**src/rtl/bcd_seg_scanner_pkg.sv**
```systemverilog
// rtl/bcd_seg_scanner_pkg.sv - shared digit-count helper and 7-segment decode constants
package bcd_seg_scanner_pkg;

    // BCD digits needed to hold a 2n-bit product
    function automatic int digits_for(input int n);
        return ((2 * n) / 3) + 1;
    endfunction

    // Active-high segment patterns, bit order {g,f,e,d,c,b,a}
    localparam logic [6:0] SEG_0    = 7'h3F;
    localparam logic [6:0] SEG_1    = 7'h06;
    localparam logic [6:0] SEG_2    = 7'h5B;
    localparam logic [6:0] SEG_3    = 7'h4F;
    localparam logic [6:0] SEG_4    = 7'h66;
    localparam logic [6:0] SEG_5    = 7'h6D;
    localparam logic [6:0] SEG_6    = 7'h7D;
    localparam logic [6:0] SEG_7    = 7'h07;
    localparam logic [6:0] SEG_8    = 7'h7F;
    localparam logic [6:0] SEG_9    = 7'h6F;
    localparam logic [6:0] SEG_DASH = 7'h40;
    localparam logic [6:0] SEG_OFF  = 7'h00;

endpackage

```
**src/rtl/bcd_to_seg7.sv**
```systemverilog
// rtl/bcd_to_seg7.sv - one BCD nibble to active-high 7-segment pattern
module bcd_to_seg7
    import bcd_seg_scanner_pkg::*;
(
    input  logic [3:0] nibble_i,
    output logic [6:0] seg_o
);

    // Digits 0..9 decode normally; any non-BCD nibble shows a dash
    always_comb begin
        seg_o = SEG_DASH;
        case (nibble_i)
            4'd0:    seg_o = SEG_0;
            4'd1:    seg_o = SEG_1;
            4'd2:    seg_o = SEG_2;
            4'd3:    seg_o = SEG_3;
            4'd4:    seg_o = SEG_4;
            4'd5:    seg_o = SEG_5;
            4'd6:    seg_o = SEG_6;
            4'd7:    seg_o = SEG_7;
            4'd8:    seg_o = SEG_8;
            4'd9:    seg_o = SEG_9;
            default: seg_o = SEG_DASH;
        endcase
    end

endmodule

```
**src/rtl/bcd_seg_scanner.sv**
```systemverilog
// rtl/bcd_seg_scanner.sv - captures product BCD on finish rise and scans it onto a muxed 7-segment display
module bcd_seg_scanner
    import bcd_seg_scanner_pkg::*;
#(
    parameter int N            = 5,
    parameter int DIGITS       = digits_for(N),
    parameter int REFRESH_DIV  = 1000,
    parameter bit COMMON_ANODE = 1'b1,
    parameter bit BLANK_LZ     = 1'b1
) (
    input  logic                  clock,
    input  logic                  reset,
    input  logic                  finish,
    input  logic [DIGITS*4-1:0]   bcd,
    output logic [6:0]            seg,
    output logic [DIGITS-1:0]     an,
    output logic                  shown
);

    localparam int PRESC_W = (REFRESH_DIV > 1) ? $clog2(REFRESH_DIV) : 1;
    localparam int IDX_W   = (DIGITS > 1) ? $clog2(DIGITS) : 1;

    localparam logic [PRESC_W-1:0] PRESC_LAST = PRESC_W'(REFRESH_DIV - 1);
    localparam logic [IDX_W-1:0]   IDX_LAST   = IDX_W'(DIGITS - 1);

    // XOR masks turning active-high values into the pin polarity; also the "all off" level
    localparam logic [6:0]        SEG_POL = {7{COMMON_ANODE}};
    localparam logic [DIGITS-1:0] AN_POL  = {DIGITS{COMMON_ANODE}};

    logic                  finish_q;
    logic [DIGITS*4-1:0]   hold_q, hold_d;
    logic                  shown_q, shown_d;
    logic [PRESC_W-1:0]    presc_q, presc_d;
    logic [IDX_W-1:0]      idx_q, idx_d;
    logic [6:0]            seg_q, seg_d;
    logic [DIGITS-1:0]     an_q, an_d;

    logic                  load;
    logic [3:0]            nibble;
    logic                  blank;
    logic [6:0]            seg_raw;
    logic [6:0]            seg_ah;
    logic [DIGITS-1:0]     an_ah;

    assign load = finish & ~finish_q;

    // Capture on finish rising edge; shown latches on the first capture
    always_comb begin
        hold_d  = hold_q;
        shown_d = shown_q;
        if (load) begin
            hold_d  = bcd;
            shown_d = 1'b1;
        end
    end

    // Prescaler and digit index free-run from reset release
    always_comb begin
        presc_d = presc_q + PRESC_W'(1);
        idx_d   = idx_q;
        if (presc_q == PRESC_LAST) begin
            presc_d = '0;
            idx_d   = (idx_q == IDX_LAST) ? '0 : idx_q + IDX_W'(1);
        end
    end

    // Pick the current digit and decide blanking by scanning from the top digit down
    always_comb begin
        logic nz_above;
        nibble   = 4'h0;
        blank    = 1'b0;
        nz_above = 1'b0;
        for (int k = DIGITS - 1; k >= 0; k--) begin
            nz_above = nz_above | (|hold_q[k*4 +: 4]);
            if (idx_q == IDX_W'(k)) begin
                nibble = hold_q[k*4 +: 4];
                blank  = BLANK_LZ && (k != 0) && !nz_above;
            end
        end
    end

    bcd_to_seg7 u_dec (
        .nibble_i (nibble),
        .seg_o    (seg_raw)
    );

    // Blanked digits keep their enable so every digit gets the same duty cycle
    always_comb begin
        seg_ah = SEG_OFF;
        an_ah  = '0;
        if (shown_q) begin
            an_ah  = DIGITS'(1) << idx_q;
            seg_ah = blank ? SEG_OFF : seg_raw;
        end
        seg_d = seg_ah ^ SEG_POL;
        an_d  = an_ah ^ AN_POL;
    end

    // Edge detector, hold register and shown flag
    always_ff @(posedge clock or negedge reset) begin
        if (!reset) begin
            finish_q <= 1'b0;
            hold_q   <= '0;
            shown_q  <= 1'b0;
        end else begin
            finish_q <= finish;
            hold_q   <= hold_d;
            shown_q  <= shown_d;
        end
    end

    // Scan counters and registered display outputs
    always_ff @(posedge clock or negedge reset) begin
        if (!reset) begin
            presc_q <= '0;
            idx_q   <= '0;
            seg_q   <= SEG_POL;
            an_q    <= AN_POL;
        end else begin
            presc_q <= presc_d;
            idx_q   <= idx_d;
            seg_q   <= seg_d;
            an_q    <= an_d;
        end
    end

    assign seg   = seg_q;
    assign an    = an_q;
    assign shown = shown_q;

endmodule
```
**config.mk**
```make
export PLATFORM = ihp-sg13g2
export DESIGN_NAME = bcd_seg_scanner
export DESIGN_NICKNAME = d
export VERILOG_FILES = /design/src/rtl/bcd_seg_scanner_pkg.sv /design/src/rtl/bcd_to_seg7.sv /design/src/rtl/bcd_seg_scanner.sv
export SDC_FILE = /design/constraint.sdc
export NUM_CORES = 1
export LEC_CHECK = 0
export BUFFER_PORTS_ARGS = -buffer_cell sg13g2_buf_2
export CORE_ASPECT_RATIO = 0.7
export CORE_MARGIN = 20
export CORE_UTILIZATION = 45
export DETAILED_ROUTE_END_ITERATION = 6
export PLACE_DENSITY = 0.69
export SLEW_MARGIN = 0
export SYNTH_ARGS = -nofsm -noshare
export SYNTH_HDL_FRONTEND = slang
export SYNTH_SLANG_ARGS = --single-unit
```
**constraint.sdc**
```tcl
create_clock -name clock -period 1.3 [get_ports clock]
set_input_delay 0.195 -clock clock [delete_from_list [all_inputs] [get_ports clock]]
set_output_delay 0.195 -clock clock [all_outputs]
set_load 0.02 [all_outputs]
```
**ihp-sg13g2_excerpts/config.mk**
```make
# From ihp-sg13g2/config.mk (excerpt)
# A value set with ?= is a default, which the design's own settings replace.
export DONT_USE_CELLS += \
sg13g2_lgcp_1 \
sg13g2_sighold \
sg13g2_slgcp_1 \
sg13g2_dfrbp_2
export IO_PLACER_V ?= Metal2
export IO_PLACER_H ?= Metal3
export MIN_ROUTING_LAYER    ?= Metal2
export MAX_ROUTING_LAYER    ?= Metal5
```
**ihp-sg13g2_excerpts/tech.lef**
```lef
# From ihp-sg13g2/lef/sg13g2_tech.lef (excerpt)
LAYER Metal1
  TYPE ROUTING ;
  DIRECTION HORIZONTAL ;
  PITCH 0.42 ;
  WIDTH 0.16 ;
END Metal1
LAYER Metal2
  TYPE ROUTING ;
  DIRECTION VERTICAL ;
  PITCH 0.48 ;
  WIDTH 0.20 ;
END Metal2
LAYER Metal3
  TYPE ROUTING ;
  DIRECTION HORIZONTAL ;
  PITCH 0.42 ;
  WIDTH 0.20 ;
END Metal3
LAYER Metal4
  TYPE ROUTING ;
  DIRECTION VERTICAL ;
  PITCH 0.48 ;
  WIDTH 0.20 ;
END Metal4
LAYER Metal5
  TYPE ROUTING ;
  DIRECTION HORIZONTAL ;
  PITCH 0.42 ;
  WIDTH 0.20 ;
END Metal5
# From ihp-sg13g2/lef/sg13g2_stdcell.lef (excerpt)
SITE CoreSite
  CLASS CORE ;
  SIZE 0.48 BY 3.78 ;
END CoreSite
```
**ihp-sg13g2_excerpts/setRC.tcl**
```tcl
# From ihp-sg13g2/setRC.tcl (excerpt)
# Resistance in kohm and capacitance in pF, per um of wire. Final timing uses extracted values instead.
set_layer_rc -layer Metal2 -resistance 2.53519E-03 -capacitance 1.69121E-04
set_layer_rc -layer Metal3 -resistance 1.54329E-03 -capacitance 1.82832E-04
set_layer_rc -layer Metal4 -resistance 6.31424E-04 -capacitance 1.66454E-04
set_layer_rc -layer Metal5 -resistance 6.84051E-04 -capacitance 8.57431E-05
set_wire_rc -signal -resistance 2.07259E-03 -capacitance 1.73072E-04
set_wire_rc -clock -resistance 2.48603E-03 -capacitance 1.44812E-04
```
**ihp-sg13g2_excerpts/cells.lib**
```liberty
/* Parts of the Liberty data used for synthesis and timing (excerpt, values as in the source). It
   holds, for a selection of cell families, the type with the most total area after synthesis of the
   first run. It also covers part of the worst setup path after synthesis of the first run. Some of
   that path's arcs have their delay table, in full. Other cells, attributes and tables are omitted.
   */
/* ihp-sg13g2/lib/sg13g2_stdcell_typ_1p20V_25C.lib */
library (sg13g2_stdcell_typ_1p20V_25C) {
  delay_model : table_lookup;
  capacitive_load_unit (1,pf);
  leakage_power_unit : "1pW";
  time_unit : "1ns";
  voltage_unit : "1V";
  nom_temperature : 25;
  nom_voltage : 1.2;
  operating_conditions (sg13g2_stdcell_typ_1p20V_25C) {
    process : 1;
    temperature : 25;
    voltage : 1.2;
  }
  lu_table_template (TIMING_DELAY_7x7ds1) {
    variable_1 : input_net_transition;
    variable_2 : total_output_net_capacitance;
  }
  cell (sg13g2_dfrbpq_1) {
    area : 48.9888;
    cell_leakage_power : 510.516;
    pin (Q) {
      direction : "output";
      function : "IQ";
      timing () {
        related_pin : "CLK";
        timing_sense : non_unate;
        timing_type : rising_edge;
        cell_rise (TIMING_DELAY_7x7ds1) {
          index_1 ("0.0186, 0.0966, 0.174, 0.3294, 0.6408, 1.263, 2.5074");
          index_2 ("0.001, 0.0234, 0.039, 0.0648, 0.108, 0.18, 0.3");
          values ( \
            "0.156312, 0.221556, 0.264872, 0.336742, 0.456284, 0.655461, 0.98727", \
            "0.193883, 0.259702, 0.303134, 0.374646, 0.494267, 0.693571, 1.02603", \
            "0.219552, 0.28525, 0.328671, 0.400172, 0.519756, 0.718981, 1.05283", \
            "0.258003, 0.323679, 0.367198, 0.438686, 0.558207, 0.75734, 1.0894", \
            "0.313349, 0.378983, 0.422406, 0.494019, 0.613563, 0.812697, 1.14462", \
            "0.389671, 0.455303, 0.498808, 0.570266, 0.689911, 0.889149, 1.22102", \
            "0.492522, 0.55849, 0.601935, 0.673454, 0.793027, 0.992345, 1.32417" \
          );
        }
      }
    }
    pin (CLK) {
      direction : "input";
      capacitance : 0.00276968;
    }
    pin (D) {
      direction : "input";
      capacitance : 0.00141962;
    }
    pin (RESET_B) {
      direction : "input";
      capacitance : 0.00508666;
    }
    ff (IQ,IQN) {
      clear : "RESET_B'";
      clocked_on : "CLK";
      next_state : "D";
    }
  }
  cell (sg13g2_inv_1) {
    area : 5.4432;
    cell_leakage_power : 63.0032;
    pin (Y) {
      direction : "output";
      function : "!(A)";
    }
    pin (A) {
      direction : "input";
      capacitance : 0.00286745;
    }
  }
  cell (sg13g2_mux2_1) {
    area : 18.144;
    cell_leakage_power : 246.339;
    pin (X) {
      direction : "output";
      function : "(!S*A0)+(S*A1)";
    }
    pin (A0) {
      direction : "input";
      capacitance : 0.00278055;
    }
    pin (A1) {
      direction : "input";
      capacitance : 0.00288461;
    }
    pin (S) {
      direction : "input";
      capacitance : 0.00505031;
    }
  }
  cell (sg13g2_nor4_1) {
    area : 10.8864;
    pin (Y) {
      direction : "output";
      function : "!(A+B+C+D)";
      timing () {
        related_pin : "D";
        timing_sense : negative_unate;
        timing_type : combinational;
        cell_fall (TIMING_DELAY_7x7ds1) {
          index_1 ("0.0186, 0.0966, 0.174, 0.3294, 0.6408, 1.263, 2.5074");
          index_2 ("0.001, 0.0234, 0.039, 0.0648, 0.108, 0.18, 0.3");
          values ( \
            "0.0254532, 0.076734, 0.11138, 0.168656, 0.264502, 0.424242, 0.690394", \
            "0.0511428, 0.123533, 0.160909, 0.219122, 0.31503, 0.474717, 0.740979", \
            "0.0647452, 0.158773, 0.202404, 0.265839, 0.364121, 0.523979, 0.79006", \
            "0.0816772, 0.211649, 0.267381, 0.344309, 0.454333, 0.620703, 0.887295", \
            "0.102217, 0.288298, 0.364727, 0.465842, 0.603296, 0.795831, 1.08043", \
            "0.122627, 0.392247, 0.502518, 0.642512, 0.829593, 1.07541, 1.41518", \
            "0.135059, 0.517929, 0.681673, 0.888423, 1.14875, 1.49061, 1.93492" \
          );
        }
      }
    }
    pin (A) {
      direction : "input";
      capacitance : 0.00298675;
    }
    pin (B) {
      direction : "input";
      capacitance : 0.003003;
    }
    pin (C) {
      direction : "input";
      capacitance : 0.00297233;
    }
    pin (D) {
      direction : "input";
      capacitance : 0.00283259;
    }
  }
  cell (sg13g2_or3_2) {
    area : 14.5152;
    pin (X) {
      direction : "output";
      function : "(A+B+C)";
      timing () {
        related_pin : "A";
        timing_sense : positive_unate;
        timing_type : combinational;
        cell_fall (TIMING_DELAY_7x7ds1) {
          index_1 ("0.0186, 0.0966, 0.174, 0.3294, 0.6408, 1.263, 2.5074");
          index_2 ("0.001, 0.0468, 0.078, 0.1296, 0.216, 0.36, 0.6");
          values ( \
            "0.167108, 0.257825, 0.298744, 0.360392, 0.458509, 0.61879, 0.885058", \
            "0.194383, 0.285691, 0.326609, 0.388146, 0.486433, 0.646721, 0.913006", \
            "0.214708, 0.30635, 0.347315, 0.409111, 0.50716, 0.66766, 0.933847", \
            "0.246853, 0.341083, 0.382763, 0.444765, 0.543171, 0.703945, 0.970135", \
            "0.293799, 0.39359, 0.436431, 0.499979, 0.59889, 0.759846, 1.02628", \
            "0.355296, 0.466998, 0.511612, 0.577817, 0.676934, 0.837591, 1.10472", \
            "0.433351, 0.563854, 0.615027, 0.684058, 0.786925, 0.950371, 1.21711" \
          );
        }
      }
    }
    pin (A) {
      direction : "input";
      capacitance : 0.00258569;
    }
    pin (B) {
      direction : "input";
      capacitance : 0.00252154;
    }
    pin (C) {
      direction : "input";
      capacitance : 0.00239671;
    }
  }
}
```
* Word level (Yosys, flattened, before mapping) *
Memories as Yosys holds them, arrays and structs flattened.
Cells that the tools add are included.

cells by class
  add/subtract/negate cells = 2
  multiply operators = 0
  div/mod/pow operators = 0
  order comparisons = 0
  equal/unequal tests = 4
  shift-type cells = 1
  muxes and demuxes = 13
  bitwise operators = 6
  reductions and logical operators = 7

operators by type and width
  operator                 number
  $mux W4                  5
  $mux W7                  2
  $reduce_or A4 Y1         3
  $add A10 B1 Y10 const B  1
  $eq A10 B10 Y1 const B   1
  $mux W10                 1
  $not A7 Y7               1
  $eq A2 B2 Y1 const B     2
  $mux W1                  4
  $not A4 Y4               1
  $shl A1 B2 Y4 const A    1
  $logic_not A1 Y1         3
  $add A2 B1 Y2 const B    1
  $eq A2 B1 Y1 const B     1
  $logic_not A2 Y1         1
  $mux W2                  1
  $or A1 B1 Y1             2
  $and A1 B1 Y1            1
  $not A1 Y1               1

storage, ports and cells
  bits in registers = 41
  bits in latches = 0
  RAM bits = 0
  ROM bits = 112
  bits of input ports = 19
  output and inout port bits = 12
  memories kept = 1

memory list
  name             depth  bits a word  rd ports  clocked after memory_dff  wr ports  line               text
  (no name shown)  16     7            1         0                         0         bcd_to_seg7.sv:12  case (nibble_i)

* Depth between registers and ports, before layout *
Gate-level depths: netlist of the first run.

  depth after elaboration = 9
  mapped depth = 6

* Hierarchy *
From an unflattened synthesis of the first run, not the netlist that was laid out.

second synthesis, totals
  cells, all modules = 161
  area total of the unflattened synthesis = 3456.4 µm²

modules (own cells, without submodules)
  module           instances  cells an instance  area an instance (µm²)  sequential area each (µm²)
  bcd_seg_scanner  1          139                3187.9                  2008.5
  bcd_to_seg7      1          22                 268.5                   0.0

* Worst setup path after synthesis of the first run *
Ideal clock, no wire load.

  path type = reg2reg
  start = register idx_q[1]
  end = register seg_q[3] (netlist: seg[3])
  arrival time = 0.901 ns
  path slack = 0.271 ns
  cell stages (with the launch flop) = 6
  path buffers = 1
  clock period less this slack = 1.029 ns
  path through = dfrbpq_1 > buf_16 > mux4_1 > or3_2 > a21oi_1 > nor4_1

on the way
  word-level cells in the longest chain between the ends = 9
  elaborated cells between the ends (all ways) = 16
  classes of those cells = eq/ne: 3; mux: 10; bitwise: 1; reduce/logical: 1; memory: 1

ends and longest elaborated chain
  element                        line                    text
  from (decl)                    bcd_seg_scanner.sv:34   logic [IDX_W-1:0] idx_q, idx_d;
  from (signal assigned)         bcd_seg_scanner.sv:121  idx_q <= idx_d;
  $eq A2 B2 Y1                   bcd_seg_scanner.sv:75   if (idx_q == IDX_W'(k)) begin
  $mux W4 (4 in a row)           bcd_seg_scanner.sv:75
  $mem_v2 Z16 W7                 --
  $mux W7 *                      bcd_seg_scanner.sv:93   seg_ah = blank ? SEG_OFF : seg_raw;
  $mux W7 *                      bcd_seg_scanner.sv:91   if (shown_q) begin
  $not A7 Y7 (no source line) *  --
  to (signal assigned)           bcd_seg_scanner.sv:122  seg_q <= seg_d;
  to (decl)                      bcd_seg_scanner.sv:35   logic [6:0] seg_q, seg_d;

Every way passes the cells marked *; elsewhere a longest branch is shown, timed or not.
A chain may end at the register's enable or synchronous reset.

* Worst setup path after layout of the first run *
  start = register idx_q[1]
  end = register seg_q[2] (netlist: seg[2])

Same word-level chain as after synthesis.

* The excerpt's cells in the synthesized netlist of the first run *
cells by type
  cell type         number  area of all instances (µm²)
  dfrbpq_1          41      2008.5
  mux2_1            16      290.3
  inv_1             19      103.4
  nor4_1            5       54.4
  or3_2             1       14.5
  other types (26)  79      950.7
  total             161     3421.9

* Slew, load and delay along the worst setup path after synthesis of the first run *
Ideal clock, no wire load.

start of the path
  path type = reg2reg
  clock arrival at the launching flip-flop = 0.0000 ns

arc by arc
  cell type  timing arc  edge in and out  slew at the input (ns)  fanout  load capacitance (pF)  arc delay (ns)
  dfrbpq_1   CLK->Q      rise->rise       0.0000                  1       0.0173                 0.1948
  buf_16     A->X        rise->rise       0.0798                  9       0.0567                 0.0967
  mux4_1     S0->X       rise->fall       0.0306                  9       0.0278                 0.2933
  or3_2      A->X        fall->fall       0.1131                  1       0.0030                 0.2027
  a21oi_1    A2->Y       fall->rise       0.0411                  1       0.0029                 0.0745
  nor4_1     D->Y        rise->fall       0.0554                  1       0.0014                 0.0388

end of the path
  arrival time = 0.9008 ns
  required time = 1.1721 ns
  path slack = 0.2712 ns

==> impl_metrics.tcl, run 1 <==
set metrics [dict create \
    fillers 384 \
    fin_crit_ns 1.23 \
    yosysWarnings 1 \
    p_per_area_nw_per_um2 691 \
    multi_input_area_um2 1220 \
    arrival_ns 1.33 \
    netlist_area_um2 3420 \
    ctsRootBufferMaster "buf_4" \
    layout_common_cells "41 x dfrbpq_1, 32 x buf_2, 26 x inv_1" \
    ys_ff_latch 41 \
    power.internal_mw 2.23 \
    drv_slew 0 \
    antenna_found_initial 0 \
    io_buffer_count 30 \
    synth.distinct_cells 31 \
    yosysTopAreaCell "dfrbpq_1" \
    fin_skew_ns 0.00453 \
    clkPwrFrac 0.204 \
    clk_pin_slew_worst_paths_ns 0.05 \
    whs_endpoint "finish_q" \
    dp_worst_setup_slack_ns 0.102 \
    drv_cap 0 \
    p_switching_mw 0.481 \
    r2r_start "idx_q[1]" \
    drt-wirelength-per-cell_um 24.5 \
    synth_top_area_frac 0.587 \
    clkSinkCount 41 \
    synth_top_flop_cell "dfrbpq_1" \
    num_vias 1346 \
    routabilityCongestion 0.534 \
    htree_levels 3 \
    yosys.area_share.simple 0.137 \
    regToRegSetupSlack_ns 0.07 \
    grt_pass1_vias 1464 \
    grt_max_degree 9 \
    cp-end-kind "flop" \
    grt_pass1_wl_mm 8.88 \
    hold_depth 1 \
    regArea_um2 2010 \
    die_y_um 113 \
    ant_nets 0 \
    initialDrtViolationCount 67 \
    synthXorXnorAreaFrac 0.0382 \
    reg2reg_depth 5 \
    wirelength_mm 5.42 \
    holdWs_ns 0.0611 \
    fmax_ghz 0.815 \
    max_slew_margin 0.883 \
    finalNonFillerCells 221 \
    avgSynthCellArea_um2 21.3 \
    hpwl_mm 4.19 \
    nNetsFinal 235 \
    crit_required_ns 1.40 \
    io_pins 31 \
    synth_compound_area_frac 0.0520 \
    swShare 0.177 \
    worst_pin_slew_ns 0.293 \
    finalSetupTns_ns 0 \
    n_tap_cell 0 \
    die_area_um2 16300 \
    drv_fanout 0 \
    outcome "finished clean" \
    combPwrFrac 0.110 \
    crit_type "flop to flop" \
    core-area_um2 7050 \
    drive_above_1_share 0.204 \
    setup_slack_ns 0.0732 \
    pwr-share-seq 0.686 \
    hold_path_class "primary input to flop" \
    drc_errors 0 \
    period_share 0.944 \
    muxShareOfSynthArea 0.129 \
    place_inst 202 \
    diodes 0 \
    r2r-end "seg[2]" \
    vias_per_cell 6.09 \
    setup_viol 0 \
    cts_buffer_depth 2 \
    cts_tree "done" \
    die_w_um 144 \
    initial_core_util 0.485 \
    syn_to_final_growth_pct 14.8 \
    yosysSeqAreaShare 0.587 \
    rows 18 \
    layout_commonest_cell "dfrbpq_1" \
    synth_comb_area_leader "simple AND/OR/NAND/NOR gates" \
    hp-start "finish" \
    gr-total-overflow 0 \
    static-leakage-power_nw 216 \
    cts_made_buffers 9 \
    hold_viol 0 \
    crit_fanout 7 \
    drt_pass1_iterations 4 \
    worstSetupStartpointType "flop" \
    clk_latency_ns 0.23 \
    syn_inst 161 \
    synth_area_leaders "dfrbpq_1 59%, mux2_1 8.5%, mux4_1 4.5%, inv_1 3.0%, xor2_1 3.0%" \
    grt_usage 0.0494 \
    synth_nets 180 \
    max-vdd-ir-drop_v 0.00598 \
]
-- layout make-up --
type	count	area share
clock buffers	9	0.0332
clock inverters	7	0.00970
inverters	19	0.0263
multi-input cells	96	0.310
flip-flops and latches	41	0.511
repair buffers	49	0.109
-- worst max-delay path by stage --
stage	from	end	slack, ns	cells past startpoint
finish	idx_q[1]	seg[2]	0.07	5
global route	idx_q[1]	seg[3]	-0.008	5
CTS	idx_q[1]	seg[1]	0.07	5
detailed placement	idx_q[1]	seg[1]	0.10	5
global placement	idx_q[1]	seg[1]	0.16	5
floorplan	idx_q[1]	seg[3]	0.27	5
-- cells in the mapped netlist, types with 5 or more instances --
| master | number |
|---|---|
| inv_1 | 19 |
| nor2_1 | 7 |
| xor2_1 | 7 |
| mux2_1 | 16 |
| dfrbpq_1 | 41 |
| o21ai_1 | 7 |
| nand2_1 | 10 |
| nor4_1 | 5 |
| a21oi_1 | 7 |
-- per-layer routing --
metal	global-route usage	routed length, µm
Metal5	0	0
Metal4	0	123
Metal3	0.0828	2560
Metal2	0.120	2730
-- state kept, by name (all words and copies together), names as in the netlist --
signal,cells
an,4
finish_q,1
hold_q,16
idx_q,2
presc_q,10
seg,7
shown,1
-- power groups by stage --
stage                     clock network [mW]  registers, mW  logic (mW)
after floorplan                            0           1.86       0.187
after global placement                     0           1.88       0.280
after detailed placement                   0           1.88       0.292
after CTS                              0.572           1.86       0.294
after global routing                   0.615           1.87       0.328
final                                  0.555           1.86       0.299
-- repair_timing --
action / CTS / global route
setup buffers: 0 / 3
resized for setup: 0 / 0
hold buffers: 0 / 0
endpoints found under the setup margin: 0 / 1
-- critical path, cell delays in order (launching register included) --
cell	delay [ns]
dfrbpq_1	0.31
mux4_1	0.37
buf_1	0.15
or2_1	0.13
a21oi_1	0.08
nor3_1	0.05
-- through the flow --
stage	power (mW)	area, µm²	util
2_1_floorplan	2.05	3420	-
3_5_place_dp	2.17	3740	0.530
3_3_place_gp	2.16	3740	0.530
4_1_cts	2.73	3910	0.554
6_report	2.71	3930	0.557
5_1_grt	2.81	3930	0.557
-- kinds of logic after synthesis --
| family | count (synthesis) |
|---|---|
| and+or+nand+nor | 49 |
| DFF | 41 |
| buffers and inverters | 24 |
| muxes | 20 |
| AOI/OAI and AO/OA | 18 |
| xor gates and xnor gates | 9 |
No activity file was read; power rests on OpenSTA's default activity.
==> inputs of run 2 (changes only) <==
--- a/config.mk
+++ b/config.mk
@@ -6,7 +6,6 @@
 export NUM_CORES = 1
 export LEC_CHECK = 0
 export BUFFER_PORTS_ARGS = -buffer_cell sg13g2_buf_2
-export CORE_ASPECT_RATIO = 0.7
 export CORE_MARGIN = 20
 export CORE_UTILIZATION = 45
 export DETAILED_ROUTE_END_ITERATION = 6
==> run 2 against run 1 <==
Sequential cell count did not move. Clock power is essentially flat. Sequential share of layout area is 0.071 points higher. Global-route usage decreased by 0.28 points. Die area decreased by 0.69%. Utilization decreased by 1.4 points. Critical path type unchanged. Largest power group unchanged.
==> impl_metrics.tcl, run 2 (synthesis results as in run 1) <==
set metrics [dict create \
    htree_levels 3 \
    regMostFlops "hold_q" \
    r2r_start "idx_q[1]" \
    cts_buffer_depth 2 \
    total_power_mw 2.70 \
    worstSetupStartpointType "flop" \
    hold_viol 0 \
    worst_pin_slew_ns 0.324 \
    finalNonFillerCells 222 \
    power.internal_mw 2.23 \
    vias_per_cell 5.93 \
    r2r-end "seg[3]" \
    combPwrFrac 0.107 \
    cts_setup_buffers 0 \
    die_y_um 127 \
    swShare 0.174 \
    syn_to_final_growth_pct 14.7 \
    drv_cap 0 \
    crit_slowest_cell "mux4_1" \
    cp_num_buf_inv 1 \
    drt-wirelength-per-cell_um 23.4 \
    routabilityCongestion 0.510 \
    cts_tree "done" \
    fin_crit_ns 1.23 \
    num_vias 1317 \
    multi_input_area_um2 1220 \
    ant_nets 0 \
    n_tap_cell 0 \
    layout_commonest_cell "dfrbpq_1" \
    place_inst 206 \
    crit_cells 5 \
    holdWs_ns 0.0611 \
    clk_latency_ns 0.22 \
    diodes 0 \
    drv_fanout 0 \
    die_area_um2 16200 \
    grt_pass1_wl_mm 8.33 \
    ctsRootBufferMaster "buf_4" \
    crit_path_cell_trace "mux4_1 -> buf_1 -> nand2b_1 -> o21ai_1 -> nor4_1" \
    max-vdd-ir-drop_v 0.00444 \
    setup_slack_ns 0.0723 \
    hold_path_class "primary input to flop" \
    grt_usage 0.0466 \
    postLayoutCoreUtil 0.543 \
    io_pins 31 \
    io_buffer_count 30 \
    max_slew_margin 0.871 \
    p_switching_mw 0.470 \
    largest_reg_flops 16 \
    finalSetupTns_ns 0 \
    arrival_ns 1.30 \
    slowest_delay_ns 0.37 \
    gr-total-overflow 0 \
    drt_pass1_iterations 4 \
    cp-endpoint "seg[3]" \
    p_per_area_nw_per_um2 688 \
    crit_type "flop to flop" \
    crit_required_ns 1.38 \
    drive_above_1_share 0.207 \
    rows 22 \
    initialDrtViolationCount 29 \
    core-area_um2 7220 \
    initial_core_util 0.474 \
    final_cell_area_um2 3920 \
    cts_made_buffers 9 \
    dp_worst_setup_slack_ns 0.0801 \
    cts-resized-gates 0 \
    crit_fanout 8 \
    crit_family "multiplexers" \
    pwr-share-seq 0.689 \
    setup_viol 0 \
    reg2reg_depth 5 \
    nNetsFinal 236 \
    drv_slew 0 \
    outcome "finished clean" \
    fmax_ghz 0.815 \
    clkPwrFrac 0.204 \
    fillers 404 \
    hpwl_mm 4.01 \
    cp-end-kind "flop" \
    dpl-instance-area_um2 3760 \
    fin_skew_ns 0.00300 \
    period_share 0.944 \
    clkSinkCount 41 \
    layout_common_cells "41 x dfrbpq_1, 34 x buf_2, 26 x inv_1" \
    startpoint "idx_q[1]" \
    regArea_um2 2010 \
    regToRegSetupSlack_ns 0.07 \
    wirelength_mm 5.20 \
    grt_pass1_vias 1403 \
    clk_pin_slew_worst_paths_ns 0.04 \
    ctsHoldBuffers 0 \
    die_w_um 127 \
    rsz0062_at_grt "no" \
    drc_errors 0 \
    antenna_found_initial 0 \
    static-leakage-power_nw 224 \
    grt_max_degree 9 \
]
run 2: cell type report:
class	count	area share
Clock buffer	9	0.0333
Clock inverter	7	0.00971
Inverter	19	0.0264
Multi-Input combinational cell	96	0.311
Sequential cell	41	0.512
Timing Repair Buffer	50	0.108
run 2: worst reg2reg max path: stages, from the launching register on:
cell and delay (ns):
dfrbpq_1 0.30, mux4_1 0.37, buf_1 0.14, nand2b_1 0.07, o21ai_1 0.06, nor4_1 0.14
run 2: power by group through the flow:
stage	sequential, mW	clock, mW	combinational, mW
after floorplan	1.86	0	0.187
after global placement	1.88	0	0.278
after detailed placement	1.88	0	0.290
after CTS	1.86	0.570	0.291
after global routing	1.87	0.620	0.315
final	1.86	0.552	0.288
run 2: per-layer routing:
layer | vias up | share of wire | routed length (µm) | GRT usage
Metal1 | 708 | - | - | -
Metal2 | 573 | 0.52 | 2710 | 0.114
Metal3 | 34 | 0.46 | 2380 | 0.0767
Metal4 | 2 | 0.017 | 89 | 0
Metal5 | - | 0.0033 | 17 | 0
run 2: how the worst min path moves through the flow:
| stage | slack (ns) | cells after the start | from | end |
|---|---|---|---|---|
| finish | 0.06 | 1 | finish | finish_q |
| global route | 0.04 | 1 | finish | finish_q |
| CTS | 0.05 | 1 | finish | finish_q |
| detailed placement | 0.28 | 1 | presc_q[2] | presc_q[2] |
| global placement | 0.28 | 1 | presc_q[2] | presc_q[2] |
| floorplan | 0.23 | 0 | finish | finish_q |
==> inputs of run 3 (changes only) <==
==> constraint.sdc (replaced) <==
create_clock -name clock -period 1.5 [get_ports clock]
set_input_delay 0.225 -clock clock [delete_from_list [all_inputs] [get_ports clock]]
set_output_delay 0.225 -clock clock [all_outputs]
set_load 0.02 [all_outputs]
==> run 3 against run 2 <==
Register-to-register slack improved by 0.16 ns. Non-clock buffer count decreased by 4. Sequential cell count unchanged. Combinational power decreased by 14%. Final cell count decreased by 1.8%. Critical path depth unchanged. Global-route usage increased by 0.096 points. First-iteration DRC count increased by 110%. Setup slack improved by 0.16 ns. Critical endpoint is now seg[5].
==> impl_metrics.tcl, run 3 (synthesis results as in run 1) <==
set metrics [dict create \
    clk_pin_slew_worst_paths_ns 0.05 \
    fin_skew_ns 0.00467 \
    crit_cells 5 \
    wirelength_mm 5.25 \
    initialDrtViolationCount 60 \
    crit_required_ns 1.59 \
    fmax_ghz 0.790 \
    core-area_um2 7220 \
    ctsHoldBuffers 0 \
    power.internal_mw 1.93 \
    vias_per_cell 5.94 \
    hold_path_class "primary input to flop" \
    finalSetupTns_ns 0 \
    crit_path_cell_trace "mux4_1 -> buf_1 -> nor2_2 -> a21oi_1 -> nor4_1" \
    hold_viol 0 \
    ant_nets 0 \
    max-vdd-ir-drop_v 0.00321 \
    cts_tree "done" \
    cp-end-kind "flop" \
    num_vias 1296 \
    layout_commonest_cell "dfrbpq_1" \
    cts_made_buffers 9 \
    total_power_mw 2.35 \
    layout_common_cells "41 x dfrbpq_1, 30 x buf_2, 26 x inv_1" \
    io_pins 31 \
    cts_buffer_depth 2 \
    drt_pass1_iterations 4 \
    grt_pass1_wl_mm 8.37 \
    drv_slew 0 \
    swShare 0.178 \
    gr-total-overflow 0 \
    crit_slowest_cell "mux4_1" \
    nNetsFinal 232 \
    syn_to_final_growth_pct 13.6 \
    fillers 406 \
    die_area_um2 16200 \
    crit_type "flop to flop" \
    combPwrFrac 0.106 \
    largest_reg_flops 16 \
    cts_setup_buffers 0 \
    drv_cap 0 \
    cts-resized-gates 0 \
    rows 22 \
    ctsRootBufferMaster "buf_4" \
    fin_crit_ns 1.27 \
    grtUsagemetal4 0 \
    slowest_delay_ns 0.34 \
    htree_levels 3 \
    routabilityCongestion 0.510 \
    grt_use_metal2 0.115 \
    outcome "finished clean" \
    reg2reg_depth 5 \
    p_per_area_nw_per_um2 604 \
    crit_fanout 8 \
    p_switching_mw 0.417 \
    diodes 0 \
    arrival_ns 1.35 \
    rsz0062_at_grt "no" \
    drt-wirelength-per-cell_um 24.1 \
    cp_num_buf_inv 1 \
    drv_fanout 0 \
    grt_usage 0.0476 \
    drive_above_1_share 0.193 \
    initial_core_util 0.474 \
    period_share 0.844 \
    metal3_usage 0.0794 \
    hold_depth 1 \
    hpwl_mm 4.06 \
    io_buffer_count 30 \
    antenna_found_initial 0 \
    worst_pin_slew_ns 0.316 \
    busiest_layer "Metal2" \
    drc_errors 0 \
    die_w_um 127 \
    die_y_um 127 \
    grt_pass1_vias 1419 \
    static-leakage-power_nw 228 \
    grt_max_degree 9 \
    clk_latency_ns 0.23 \
    worstSetupStartpointType "flop" \
    clkPwrFrac 0.206 \
    clkSinkCount 41 \
    max_slew_margin 0.874 \
    setup_viol 0 \
    pwr-share-seq 0.688 \
    n_tap_cell 0 \
    regMostFlops "hold_q" \
    crit_family "multiplexers" \
]
==> run 3: changes by cell type in the layout (fill, tap and decap cells not counted) <==
cell	delta
buf_2	-4
==> run 3: power groups by stage <==
stage               Clock (mW)  Sequential (mW)  Combinational (mW)
finish                   0.483             1.62               0.248
global route             0.539             1.62               0.271
CTS                      0.500             1.62               0.249
detailed placement           0             1.63               0.249
global placement             0             1.63               0.238
floorplan                    0             1.61               0.162
==> run 3: routing by layer <==
metal	vias to the layer above	wire length, µm
Metal4	0	88
Metal5	-	0
Metal3	25	2460
Metal1	702	-
Metal2	569	2710
==> run 3: per-stage QoR <==
step	setup WS, ns	cells	utilization	hold WS, ns	instance area, µm²
after floorplan	0.471	161	-	0.257	3420
after global placement	0.340	202	0.515	0.280	3720
after detailed placement	0.262	202	0.515	0.282	3720
after CTS	0.249	218	0.538	0.0827	3890
after global routing	0.165	218	0.538	0.0697	3890
final	0.234	218	0.538	0.0890	3890
==> run 3: worst paths after layout <==
path,slack [ns],from,to
worst max-delay path,0.23,idx_q[1],seg[5]
worst min-delay path,0.09,finish,finish_q
worst max register to register,0.23,idx_q[1],seg[5]
worst min register to register,0.29,presc_q[2],presc_q[2]
max in group asynchronous,0.80,reset,presc_q[4]
min in group asynchronous,0.24,reset,idx_q[0]
==> run 3: area by class of cell <==
type	count	area [µm²]	area share
Sequential cell	41	2010	0.517
Multi-Input combinational cell	96	1220	0.314
Timing Repair Buffer	46	388	0.0999
Clock buffer	9	131	0.0336
Inverter	19	103	0.0266
Clock inverter	7	38.1	0.00980
==> run 3: worst reg2reg max path: cells and delay by family, from the launching register on <==
family,cells,stage delay [ns]
mux,1,0.34
flops,1,0.32
simple gates,2,0.25
buf+inv,1,0.16
compound gates,1,0.05
